==> src/rtl/dino_pkg.sv <==
// Shared definitions for the dino motion controller, renderer and collision logic.
// Default physics constants live here so every consumer agrees on jump height.
package dino_pkg;
   localparam int YPOS_W       = 6;
   localparam int CNT_W        = 4;
   localparam int DEF_JUMP_VEL = 7;
   localparam int DEF_GRAVITY  = 1;
   localparam int DEF_COOLDOWN = 2;

   typedef enum logic [1:0] {
      ST_GROUND   = 2'd0,
      ST_AIR      = 2'd1,
      ST_COOLDOWN = 2'd2
   } dino_state_e;
endpackage

==> src/rtl/dino_jump_ctrl_if.sv <==
// Control/status bundle between game logic (master) and the dino jump controller (slave).
interface dino_jump_ctrl_if;
   logic                               i_frame_tick;
   logic                               i_jump;
   logic                               i_halt;
   logic                               i_restart;
   logic signed [dino_pkg::YPOS_W-1:0] o_ypos;
   logic                               o_airborne;
   logic                               o_jump_start;
   logic [1:0]                         o_state;

   modport master (
      output i_frame_tick, i_jump, i_halt, i_restart,
      input  o_ypos, o_airborne, o_jump_start, o_state
   );

   modport slave (
      input  i_frame_tick, i_jump, i_halt, i_restart,
      output o_ypos, o_airborne, o_jump_start, o_state
   );
endinterface

==> src/rtl/dino_sync2.sv <==
// Generic 2-flop synchronizer with async reset and a synchronous clear.
module dino_sync2 #(
   parameter int W = 1
) (
   input  logic         clk,
   input  logic         rst,
   input  logic         clr,
   input  logic [W-1:0] d,
   output logic [W-1:0] q
);
   logic [W-1:0] meta;

   always_ff @(posedge clk or posedge rst) begin
      if (rst) begin
         meta <= '0;
         q    <= '0;
      end else if (clr) begin
         meta <= '0;
         q    <= '0;
      end else begin
         meta <= d;
         q    <= meta;
      end
   end
endmodule

==> src/rtl/dino_jump_ctrl.sv <==
// Per-frame vertical motion controller for the dino sprite: takeoff, integer gravity, landing cooldown.
//
//   state       | meaning
//   ------------+-----------------------------------------------------------
//   ST_GROUND   | on the ground, takeoff allowed when button held and armed
//   ST_AIR      | airborne, position integrates velocity each frame
//   ST_COOLDOWN | landed, counter runs down before the next takeoff
module dino_jump_ctrl
   import dino_pkg::*;
#(
   parameter int JUMP_VEL = DEF_JUMP_VEL,
   parameter int GRAVITY  = DEF_GRAVITY,
   parameter int COOLDOWN = DEF_COOLDOWN
) (
   input logic             clk,
   input logic             rst,
   dino_jump_ctrl_if.slave bus
);
   localparam logic signed [YPOS_W-1:0] VEL_TAKEOFF = YPOS_W'(-JUMP_VEL);
   localparam logic signed [YPOS_W-1:0] VEL_GRAV    = YPOS_W'(GRAVITY);
   localparam logic [CNT_W-1:0]         CNT_LOAD    = CNT_W'(COOLDOWN);
   localparam logic [CNT_W-1:0]         CNT_ONE     = CNT_W'(1);

   dino_state_e               state, state_nxt;
   logic signed [YPOS_W-1:0]  ypos, ypos_nxt;
   logic signed [YPOS_W-1:0]  vel, vel_nxt;
   logic [CNT_W-1:0]          cnt, cnt_nxt;
   logic                      armed, armed_nxt;
   logic                      jump_s;
   logic                      jump_start;
   logic                      tick_ok;
   logic                      vel_pos;
   logic signed [YPOS_W:0]    sum;

   dino_sync2 #(.W(1)) u_sync_jump (
      .clk (clk),
      .rst (rst),
      .clr (bus.i_restart),
      .d   (bus.i_jump),
      .q   (jump_s)
   );

   assign tick_ok = bus.i_frame_tick & ~bus.i_halt & ~bus.i_restart;
   // Sum one bit wider than ypos so a landing crossing zero is detected by its sign.
   assign sum     = {ypos[YPOS_W-1], ypos} + {vel[YPOS_W-1], vel};
   assign vel_pos = ~vel[YPOS_W-1] & (vel != '0);

   always_comb begin
      state_nxt  = state;
      ypos_nxt   = ypos;
      vel_nxt    = vel;
      cnt_nxt    = cnt;
      armed_nxt  = armed | ~jump_s;
      jump_start = 1'b0;
      if (bus.i_restart) begin
         state_nxt = ST_GROUND;
         ypos_nxt  = '0;
         vel_nxt   = '0;
         cnt_nxt   = '0;
         armed_nxt = 1'b1;
      end else if (tick_ok) begin
         case (state)
            ST_GROUND: begin
               if (jump_s && armed) begin
                  state_nxt  = ST_AIR;
                  vel_nxt    = VEL_TAKEOFF;
                  armed_nxt  = 1'b0;
                  jump_start = 1'b1;
               end
            end
            ST_AIR: begin
               if (vel_pos && !sum[YPOS_W]) begin
                  ypos_nxt = '0;
                  vel_nxt  = '0;
                  if (COOLDOWN == 0) begin
                     state_nxt = ST_GROUND;
                  end else begin
                     state_nxt = ST_COOLDOWN;
                     cnt_nxt   = CNT_LOAD;
                  end
               end else begin
                  ypos_nxt = sum[YPOS_W-1:0];
                  vel_nxt  = vel + VEL_GRAV;
               end
            end
            ST_COOLDOWN: begin
               if (cnt <= CNT_ONE) begin
                  cnt_nxt   = '0;
                  state_nxt = ST_GROUND;
               end else begin
                  cnt_nxt = cnt - CNT_ONE;
               end
            end
            default: state_nxt = ST_GROUND;
         endcase
      end
   end

   always_ff @(posedge clk or posedge rst) begin
      if (rst) begin
         state <= ST_GROUND;
         ypos  <= '0;
         vel   <= '0;
         cnt   <= '0;
         armed <= 1'b1;
      end else begin
         state <= state_nxt;
         ypos  <= ypos_nxt;
         vel   <= vel_nxt;
         cnt   <= cnt_nxt;
         armed <= armed_nxt;
      end
   end

   assign bus.o_ypos       = ypos;
   assign bus.o_airborne   = (state == ST_AIR);
   assign bus.o_jump_start = jump_start;
   assign bus.o_state      = state;
endmodule

==> src/flat_wrapper.sv <==
// flat-port wrapper written by rule: the top's interface ports become plain ports
module dino_jump_ctrl_flat import dino_pkg::*;
#(
   parameter int JUMP_VEL = DEF_JUMP_VEL,
   parameter int GRAVITY  = DEF_GRAVITY,
   parameter int COOLDOWN = DEF_COOLDOWN
)
  (clk, rst, bus_i_frame_tick, bus_i_jump, bus_i_halt, bus_i_restart, bus_o_ypos, bus_o_airborne, bus_o_jump_start, bus_o_state);
  dino_jump_ctrl_if bus_i ();
  input logic clk;
  input logic rst;
  input wire logic [$bits(bus_i.i_frame_tick)-1:0] bus_i_frame_tick;
  input wire logic [$bits(bus_i.i_jump)-1:0] bus_i_jump;
  input wire logic [$bits(bus_i.i_halt)-1:0] bus_i_halt;
  input wire logic [$bits(bus_i.i_restart)-1:0] bus_i_restart;
  output wire logic [$bits(bus_i.o_ypos)-1:0] bus_o_ypos;
  output wire logic [$bits(bus_i.o_airborne)-1:0] bus_o_airborne;
  output wire logic [$bits(bus_i.o_jump_start)-1:0] bus_o_jump_start;
  output wire logic [$bits(bus_i.o_state)-1:0] bus_o_state;
  assign bus_i.i_frame_tick = bus_i_frame_tick;
  assign bus_i.i_jump = bus_i_jump;
  assign bus_i.i_halt = bus_i_halt;
  assign bus_i.i_restart = bus_i_restart;
  assign bus_o_ypos = bus_i.o_ypos;
  assign bus_o_airborne = bus_i.o_airborne;
  assign bus_o_jump_start = bus_i.o_jump_start;
  assign bus_o_state = bus_i.o_state;
  dino_jump_ctrl #(.JUMP_VEL(JUMP_VEL), .GRAVITY(GRAVITY), .COOLDOWN(COOLDOWN)) u_core (.clk(clk), .rst(rst), .bus(bus_i));
endmodule
==> config.mk <==
export PLATFORM = asap7
export DESIGN_NAME = dino_jump_ctrl_flat
export DESIGN_NICKNAME = d
export VERILOG_FILES = /design/src/rtl/dino_pkg.sv /design/src/rtl/dino_jump_ctrl_if.sv /design/src/rtl/dino_sync2.sv /design/src/rtl/dino_jump_ctrl.sv /design/src/flat_wrapper.sv
export SDC_FILE = /design/constraint.sdc
export NUM_CORES = 1
export LEC_CHECK = 0
export BUFFER_PORTS_ARGS = -buffer_cell BUFx2_ASAP7_75t_R
export CAP_MARGIN = 0
export CORE_MARGIN = 2
export CORE_UTILIZATION = 35
export CORNER = BC
export DETAILED_ROUTE_END_ITERATION = 6
export GPL_TIMING_DRIVEN = 1
export SETUP_SLACK_MARGIN = 2.0
export SLEW_MARGIN = 20
export SYNTH_ARGS = -nofsm -noshare
export SYNTH_HDL_FRONTEND = slang
export SYNTH_HIERARCHICAL = 1
export SYNTH_MINIMUM_KEEP_SIZE = 0
export SYNTH_SLANG_ARGS = --single-unit
==> constraint.sdc <==
# times in ps, capacitances in fF
create_clock -name clk -period 470 [get_ports clk]
set_input_delay 117.5 -clock clk [delete_from_list [all_inputs] [get_ports clk]]
set_output_delay 117.5 -clock clk [all_outputs]
set_load 5 [all_outputs]
==> results of run 1 <==
## worst max-delay path, cell delays in order
cell	delay [ps]
BUFx2	27
INVx1	22
AND3x1	26
OAI21x1	13
OA211x2	33
AND2x2	17
BUFx2	19
## worst paths after layout
path | start | endpoint | slack (ps) | cells past startpoint
max | bus_i_restart | bus_o_jump_start | 74 | 7
min | u_core/u_sync_jump/meta | u_core/u_sync_jump/q | 35 | 1
max reg2reg | u_core/vel[0] | u_core/cnt[1] | 212 | 7
min reg2reg | u_core/u_sync_jump/meta | u_core/u_sync_jump/q | 35 | 1
max in group asynchronous | rst | u_core/armed | 314 | 2
min in group asynchronous | rst | u_core/u_sync_jump/meta | 77 | 2
## flip-flops by register name (all words and copies together), names as in the netlist
signal / count
u_core/vel: 6
u_core/bus.o_ypos: 6
u_core/u_sync_jump/meta: 1
u_core/u_sync_jump/q: 1
u_core/cnt: 4
u_core/armed: 1
u_core/bus.o_state: 2
## cells by family after synthesis
group / synth area share, %
compound gates: 24.1
xor+xnor: 2.26
fa+ha+maj: 2.53
buf+inv: 9.71
flops: 37.3
other cells: 0.410
simple gates: 23.7
## cell type report
type                       count  area (sq um)  area share [%]
clock buffer                   4         0.292            1.20
sequential                    21          7.96            32.7
multi-input combinational    103          11.2            45.9
inverter                      27          1.28            5.26
timing repair buffer          15          1.09            4.49
tie                           21         0.919            3.77
tap                           56          1.63            6.70
## cells in the mapped netlist, types with 2 or more instances
| cell type | instances |
|---|---|
| AND4x2 | 3 |
| AO21x1 | 12 |
| OAI22x1 | 2 |
| AOI22x1 | 5 |
| OA211x2 | 5 |
| AO221x1 | 2 |
| AOI21x1 | 4 |
| BUFx2 | 4 |
| XNOR2x2 | 2 |
| NOR2x1 | 7 |
| AO32x1 | 3 |
| AND3x1 | 9 |
| AND2x2 | 7 |
| FAx1 | 2 |
| INVx1 | 21 |
| OAI21x1 | 5 |
| OR3x1 | 10 |
| TIEHIx1 | 2 |
| OR4x1 | 4 |
| OA21x2 | 3 |
| DFFASRHQNx1 | 21 |
| BUFx6f | 2 |
| NAND2x1 | 5 |
| OR2x2 | 2 |
| INVx2 | 5 |
## where the power goes
group,internal (mW),switching [mW],total (mW)
combinational,0.0624,0.0724,0.135
sequential,0.0643,0.0259,0.0902
clock,0.0114,0.0206,0.0320
total,0.138,0.119,0.257
## layer usage
metal / routed length (um) / vias up / global-route usage [%]
M1: - / 589 / -
M2: 160 / 849 / 8.02
M3: 188 / 65 / 6.65
M4: 28 / 16 / 1.30
M5: 14 / 0 / 1.10
M6: 0 / 0 / 0
M7: 0 / - / 0
==> results.sh, run 1 <==
export IMPL_status="finished clean"
export IMPL_start_util_pct=36.5
export IMPL_cts_clk_slew_worst_paths_ps=26
export IMPL_synth_top_area_share_pct=37.3
export IMPL_postCtsSetupBuffers=0
export IMPL_cap_violations=0
export IMPL_root_buffer="BUFx2"
export IMPL_drt_wl_total_um=391
export IMPL_grt_pass1_wl_um=632
export IMPL_dr_first_iter_drc_count=71
export IMPL_finalClockSkew_ps=2.71
export IMPL_syn_inst=161
export IMPL_die_h_um=11.8
export IMPL_chipWidth_um=11.8
export IMPL_syn_area_sq_um=21.3
export IMPL_relSlewSlack_pct=61.9
export IMPL_start_kind="input pin"
export IMPL_grt_total_usage_pct=3.50
export IMPL_routabilityCongestion=0.531
export IMPL_dpl_cell_area_sq_um=24.1
export IMPL_hold_viol=0
export IMPL_async_reset_ff_share_pct=100
export IMPL_fin_util_pct=41.8
export IMPL_yosysSeqAreaShare_pct=37.3
export IMPL_finalNonFillerCells=247
export IMPL_yosys_warnings=34
export IMPL_power_total_mw=0.257
export IMPL_worstSetupEndpointType="output pin"
export IMPL_crit_arrival_ps=278
export IMPL_grt_overflow_total=0
export IMPL_cts_sinks=21
export IMPL_area_growth_pct=14.4
export IMPL_path_class="in -> out"
export IMPL_fin_crit_ps=396
export IMPL_worst_slack_ps=74.2
export IMPL_p_leak_nw=11.7
export IMPL_synth_area_leaders="DFFASRHQNx1 (37%), AO21x1 (4.9%), INVx1 (4.3%), OR3x1 (4.1%), AND3x1 (3.7%)"
export IMPL_avgViaCountPerCell=6.15
export IMPL_final_cell_mix="INVx1 (21), DFFASRHQNx1 (21), TIEHIx1 (21)"
export IMPL_row_count=28
export IMPL_floorplan_core_area_sq_um=58.4
export IMPL_syn_avg_cell_area_sq_um=0.132
export IMPL_die_area_sq_um=139
export IMPL_drcViolationCount=0
export IMPL_min_period_over_period_pct=84.2
export IMPL_hpwl_um=296
export IMPL_synth_largest_area_cell="DFFASRHQNx1"
export IMPL_maxSlewViolCount=0
export IMPL_worst_pin_slew_ps=122
export IMPL_p_per_area_nw_per_um2=10500
export IMPL_grt_max_degree=20
export IMPL_design_area_sq_um=24.4
export IMPL_final_setup_tns_ps=0
export IMPL_fillers=302
export IMPL_peakVddDrop_uv=1760
export IMPL_placed_cells=243
export IMPL_htree_levels=1
export IMPL_critPathMaxFanout=15
export IMPL_clock_fmax_ghz=2.53
export IMPL_diodes=0
export IMPL_required_ps=353
export IMPL_vias=1519
export IMPL_routedWlPerCell_um=1.58
export IMPL_grt_pass1_vias=1394
export IMPL_hp_class="reg -> reg"
export IMPL_dr_pass1_iters=2
export IMPL_io_buffers=15
export IMPL_layout_nets=200
export IMPL_clk_latency_ps=35
export IMPL_ant_nets=0
export IMPL_yosys_register_bits=21
export IMPL_pre_cts_ws_ps=74.4
export IMPL_hold_buffers=0
export IMPL_setup_viol=0
export IMPL_ys_flop_type="DFFASRHQNx1"
export IMPL_cts_buffers_inserted=3
export IMPL_rsz0062_at_grt="no"
export IMPL_timing_hold_ws_ps=34.7
export IMPL_ys_types=39
export IMPL_boundaryPins=16
export IMPL_ctsResizeCount=0
export IMPL_drive_above_1_share_pct=28.8
export IMPL_cts_tree="done"
export IMPL_cts_path_max_buffers=2
No activity file was read; power rests on OpenSTA's default activity.
==> run 2: changes to the inputs <==
==> constraint.sdc (replaced) <==
# times in ps, capacitances in fF
create_clock -name clk -period 400 [get_ports clk]
set_input_delay 100 -clock clk [delete_from_list [all_inputs] [get_ports clk]]
set_output_delay 100 -clock clk [all_outputs]
set_load 5 [all_outputs]
==> run 2 against run 1 <==
Non-clock buffer count unchanged. Clock power grew 18%. Core utilization stayed put. Routed wire length down 0.51%. First-iteration DRC count decreased by 21%. Critical endpoint unchanged. Largest power group unchanged.
==> results.sh, run 2 (synthesized netlist as in run 1, its figures left out) <==
export IMPL_status="finished clean"
export IMPL_timing_hold_ws_ps=35.0
export IMPL_grt_pass1_vias=1361
export IMPL_hpwl_um=298
export IMPL_timing_rr_start="u_core/vel[0]"
export IMPL_io_buffers=15
export IMPL_ant_nets=0
export IMPL_clock_fmax_ghz=2.77
export IMPL_row_count=28
export IMPL_drcViolationCount=0
export IMPL_intPower_mw=0.162
export IMPL_p_leak_nw=11.7
export IMPL_cts_clk_slew_worst_paths_ps=27
export IMPL_min_to="u_core/u_sync_jump/q"
export IMPL_fillers=303
export IMPL_cts_buffers_inserted=3
export IMPL_root_buffer="BUFx2"
export IMPL_clk_latency_ps=35
export IMPL_start_util_pct=36.5
export IMPL_boundaryPins=16
export IMPL_dr_first_iter_drc_count=56
export IMPL_path_class="in -> out"
export IMPL_postCtsSetupBuffers=0
export IMPL_htree_levels=1
export IMPL_vias=1540
export IMPL_reg2reg_slack_ps=139
export IMPL_worstSetupEndpointType="output pin"
export IMPL_cts_tree="done"
export IMPL_hold_viol=0
export IMPL_critPathMaxFanout=15
export IMPL_setup_viol=0
export IMPL_p_per_area_nw_per_um2=12400
export IMPL_seqPwrFrac_pct=35.1
export IMPL_routabilityCongestion=0.521
export IMPL_cts_path_max_buffers=2
export IMPL_fin_crit_ps=361
export IMPL_final_cell_mix="INVx1 (21), DFFASRHQNx1 (21), TIEHIx1 (21)"
export IMPL_rr_endpoint="u_core/cnt[1]"
export IMPL_grt_max_degree=20
export IMPL_hp_class="reg -> reg"
export IMPL_die_h_um=11.8
export IMPL_routedWlPerCell_um=1.57
export IMPL_floorplan_core_area_sq_um=58.4
export IMPL_multi_input_area_sq_um=11.2
export IMPL_r2r_cells=7
export IMPL_drt_wl_total_um=389
export IMPL_rsz0062_at_grt="no"
export IMPL_grt_overflow_total=0
export IMPL_area_growth_pct=14.4
export IMPL_relSlewSlack_pct=61.3
export IMPL_min_delay_start="u_core/u_sync_jump/meta"
export IMPL_diodes=0
export IMPL_start_kind="input pin"
export IMPL_ctsResizeCount=0
export IMPL_final_setup_tns_ps=0
export IMPL_peakVddDrop_uv=2080
export IMPL_cts_sinks=21
export IMPL_drive_above_1_share_pct=28.8
export IMPL_holdPathStages=1
export IMPL_grt_pass1_wl_um=646
export IMPL_grt_total_usage_pct=3.54
export IMPL_combPwrFrac_pct=52.4
export IMPL_maxSlewViolCount=0
export IMPL_cap_violations=0
export IMPL_crit_arrival_ps=261
export IMPL_seq_area_sq_um=7.96
export IMPL_layout_nets=200
export IMPL_pwr_share_clk_pct=12.5
export IMPL_hold_buffers=0
export IMPL_sw_frac_of_total_pct=46.3
export IMPL_avgViaCountPerCell=6.23
export IMPL_worst_pin_slew_ps=124
export IMPL_power_switching_mw=0.140
export IMPL_min_period_over_period_pct=90.1
export IMPL_dr_pass1_iters=3
export IMPL_die_area_sq_um=139
export IMPL_required_ps=300
export IMPL_finalClockSkew_ps=2.76
export IMPL_chipWidth_um=11.8
export IMPL_crit_start="bus_i_restart"
[run 2: cell counts in the layout (fill, tap and decap cells not counted)]
No cell type changed its count.
[run 2: metal layers]
metal | up-vias | track usage [%] | wire (um)
M2 | 867 | 8.18 | 157
M3 | 68 | 6.65 | 191
M7 | - | 0 | 0
M4 | 16 | 1.36 | 29
M1 | 589 | - | -
M5 | 0 | 1.07 | 12
M6 | 0 | 0 | 0
[run 2: worst max-delay path by stage]
stage                             to  slack [ps]  cells after the start
global placement    bus_o_jump_start          41                      7
floorplan           bus_o_jump_start          98                      5
global route        bus_o_jump_start          34                      7
detailed placement  bus_o_jump_start          40                      7
CTS                 bus_o_jump_start          40                      7
finish              bus_o_jump_start          39                      7
[run 2: critical path, cell delays in order]
cell,delay [ps]
BUFx2,26
INVx1,22
AND3x1,26
OAI21x1,13
OA211x2,33
AND2x2,18
BUFx2,19
[run 2: final cells by class]
class / count / area share, %
multi-input combinational: 103 / 45.9
timing repair buffer: 15 / 4.49
tie: 21 / 3.77
sequential: 21 / 32.7
tap: 56 / 6.70
inverter: 27 / 5.26
clock buffer: 4 / 1.20
[run 2: power groups by stage]
stage | sequential [mW] | clock, mW | combinational, mW
finish | 0.106 | 0.0378 | 0.158
global route | 0.108 | 0.0409 | 0.166
CTS | 0.106 | 0.0387 | 0.159
detailed placement | 0.108 | 0 | 0.158
global placement | 0.108 | 0 | 0.159
floorplan | 0.0905 | 0 | 0.165
[run 2: per-stage QoR]
| step | std cells | total power, mW | cell area (sq um) | utilization (%) | setup WS, ps |
|---|---|---|---|---|---|
| floorplan | 180 | 0.255 | 22.1 | - | 97.5 |
| global placement | 243 | 0.267 | 24.1 | 41.3 | 41.2 |
| detailed placement | 243 | 0.267 | 24.1 | 41.3 | 40.1 |
| CTS | 247 | 0.304 | 24.4 | 41.8 | 40.0 |
| global route | 247 | 0.315 | 24.4 | 41.8 | 33.7 |
| finish | 247 | 0.302 | 24.4 | 41.8 | 39.5 |
==> run 3: changes to the inputs <==
--- a/config.mk
+++ b/config.mk
@@ -12,6 +12,7 @@
 export CORNER = BC
 export DETAILED_ROUTE_END_ITERATION = 6
 export GPL_TIMING_DRIVEN = 1
+export PLACE_DENSITY = 0.66
 export SETUP_SLACK_MARGIN = 2.0
 export SLEW_MARGIN = 20
 export SYNTH_ARGS = -nofsm -noshare
==> run 3 against run 2 <==
Global-route usage hardly changed. Critical path depth stayed put. Count of clock-buffer cells in the layout stayed put. Total power is 0.13% higher. Non-clock buffer count stayed put. Sequential cell count stayed put. Clock power hardly changed. Core utilization stayed put. Combinational power hardly changed. Highest routed layer unchanged.
==> results.sh, run 3 (synthesized netlist as in run 1, its figures left out) <==
export IMPL_status="finished clean"
export IMPL_power_switching_mw=0.140
export IMPL_combPwrFrac_pct=52.3
export IMPL_start_util_pct=36.5
export IMPL_htree_levels=1
export IMPL_required_ps=300
export IMPL_critPathMaxFanout=15
export IMPL_start_kind="input pin"
export IMPL_crit_buf_inv=3
export IMPL_maxSlewViolCount=0
export IMPL_holdPathStages=1
export IMPL_crit_arrival_ps=261
export IMPL_grt_overflow_total=0
export IMPL_cts_path_max_buffers=2
export IMPL_cts_tree="done"
export IMPL_worstSetupEndpointType="output pin"
export IMPL_grt_max_degree=20
export IMPL_clock_fmax_ghz=2.77
export IMPL_intPower_mw=0.162
export IMPL_drive_above_1_share_pct=28.8
export IMPL_pwr_share_clk_pct=12.5
export IMPL_die_h_um=11.8
export IMPL_rr_endpoint="u_core/cnt[1]"
export IMPL_p_leak_nw=11.7
export IMPL_postCtsSetupBuffers=0
export IMPL_cts_sinks=21
export IMPL_cap_violations=0
export IMPL_routabilityCongestion=0.521
export IMPL_final_cell_mix="INVx1 (21), DFFASRHQNx1 (21), TIEHIx1 (21)"
export IMPL_boundaryPins=16
export IMPL_grt_total_usage_pct=3.56
export IMPL_reg2reg_slack_ps=137
export IMPL_min_delay_start="u_core/u_sync_jump/meta"
export IMPL_floorplan_core_area_sq_um=58.4
export IMPL_routedWlPerCell_um=1.57
export IMPL_relSlewSlack_pct=62.9
export IMPL_rsz0062_at_grt="no"
export IMPL_diodes=0
export IMPL_seqPwrFrac_pct=35.2
export IMPL_min_to="u_core/u_sync_jump/q"
export IMPL_p_per_area_nw_per_um2=12400
export IMPL_grt_pass1_wl_um=660
export IMPL_crit_chain="BUFx2 -> INVx1 -> AND3x1 -> OAI21x1 -> OA211x2 -> AND2x2 -> BUFx2"
export IMPL_drcViolationCount=0
export IMPL_hold_buffers=0
export IMPL_hpwl_um=301
export IMPL_worst_pin_slew_ps=119
export IMPL_critPathTopFamily="buffers and inverters"
export IMPL_min_period_over_period_pct=90.2
export IMPL_peakVddDrop_uv=1630
export IMPL_hold_viol=0
export IMPL_finalNonFillerCells=247
export IMPL_fin_util_pct=41.8
export IMPL_crit_start="bus_i_restart"
export IMPL_dr_first_iter_drc_count=57
export IMPL_root_buffer="BUFx2"
export IMPL_dr_pass1_iters=2
export IMPL_avgViaCountPerCell=6.15
export IMPL_sw_frac_of_total_pct=46.3
export IMPL_area_growth_pct=14.4
export IMPL_fin_crit_ps=361
export IMPL_cp_slowest_cell="OA211x2"
export IMPL_clk_latency_ps=35
export IMPL_critPathMaxStageDelay_ps=33
export IMPL_timing_hold_ws_ps=34.7
export IMPL_timing_rr_start="u_core/vel[0]"
export IMPL_drt_wl_total_um=387
export IMPL_power_total_mw=0.302
export IMPL_finalClockSkew_ps=2.52
export IMPL_ant_nets=0
export IMPL_chipWidth_um=11.8
export IMPL_critPathMostFrequentCell="BUFx2"
export IMPL_io_buffers=15
export IMPL_grt_pass1_vias=1494
export IMPL_vias=1518
export IMPL_cts_buffers_inserted=3
export IMPL_final_setup_tns_ps=0
export IMPL_layout_nets=200
export IMPL_r2r_cells=7
export IMPL_setup_viol=0
export IMPL_path_class="in -> out"
export IMPL_hp_class="reg -> reg"
export IMPL_row_count=28
export IMPL_placed_cells=243
export IMPL_ctsResizeCount=0
export IMPL_die_area_sq_um=139
export IMPL_cts_clk_slew_worst_paths_ps=26
-- run 3: cell counts in the layout (fill, tap and decap cells not counted) --
No cell type changed its count.
-- run 3: worst max path at each step --
stage | endpoint | cells after the start
2_1_floorplan | bus_o_jump_start | 5
3_3_place_gp | bus_o_jump_start | 7
3_5_place_dp | bus_o_jump_start | 7
4_1_cts | bus_o_jump_start | 7
5_1_grt | bus_o_jump_start | 7
6_report | bus_o_jump_start | 7
-- run 3: worst reg2reg max path, stage delays in order (launching register included) --
cell	delay, ps
DFFASRHQNx1	65
OR2x2	26
FAx1	22
MAJx2	28
AOI211x1	22
OA211x2	42
OR4x1	38
OAI21x1	7
-- run 3: final cells by class --
class,count,area [sq um]
Fill cell,323,34.0
Multi-Input combinational cell,103,11.2
Sequential cell,21,7.96
Tap cell,56,1.63
Tie cell,21,0.919
Timing Repair Buffer,15,1.09
Inverter,27,1.28
Clock buffer,4,0.292
-- run 3: metrics by stage --
| step | cell area (sq um) | setup WS, ps |
|---|---|---|
| floorplan | 22.1 | 97.5 |
| global placement | 24.1 | 41.1 |
| detailed placement | 24.1 | 39.6 |
| CTS | 24.4 | 39.6 |
| global route | 24.4 | 33.1 |
| finish | 24.4 | 39.0 |
-- run 3: routing by layer --
metal  track usage (%)  routed length, um  vias to the layer above
M3                7.18                194                       65
M5                1.48                 15                        0
M1                   -                  -                      589
M2                7.80                153                      847
M4               0.809                 24                       17
M7                   0                  0                        -
M6                   0                  0                        0
-- run 3: power groups by stage --
stage	clock network (mW)	logic, mW	registers [mW]
final	0.0380	0.158	0.106
after global placement	0	0.158	0.108
after CTS	0.0383	0.158	0.106
after global routing	0.0401	0.166	0.108
after detailed placement	0	0.158	0.108
after floorplan	0	0.165	0.0905
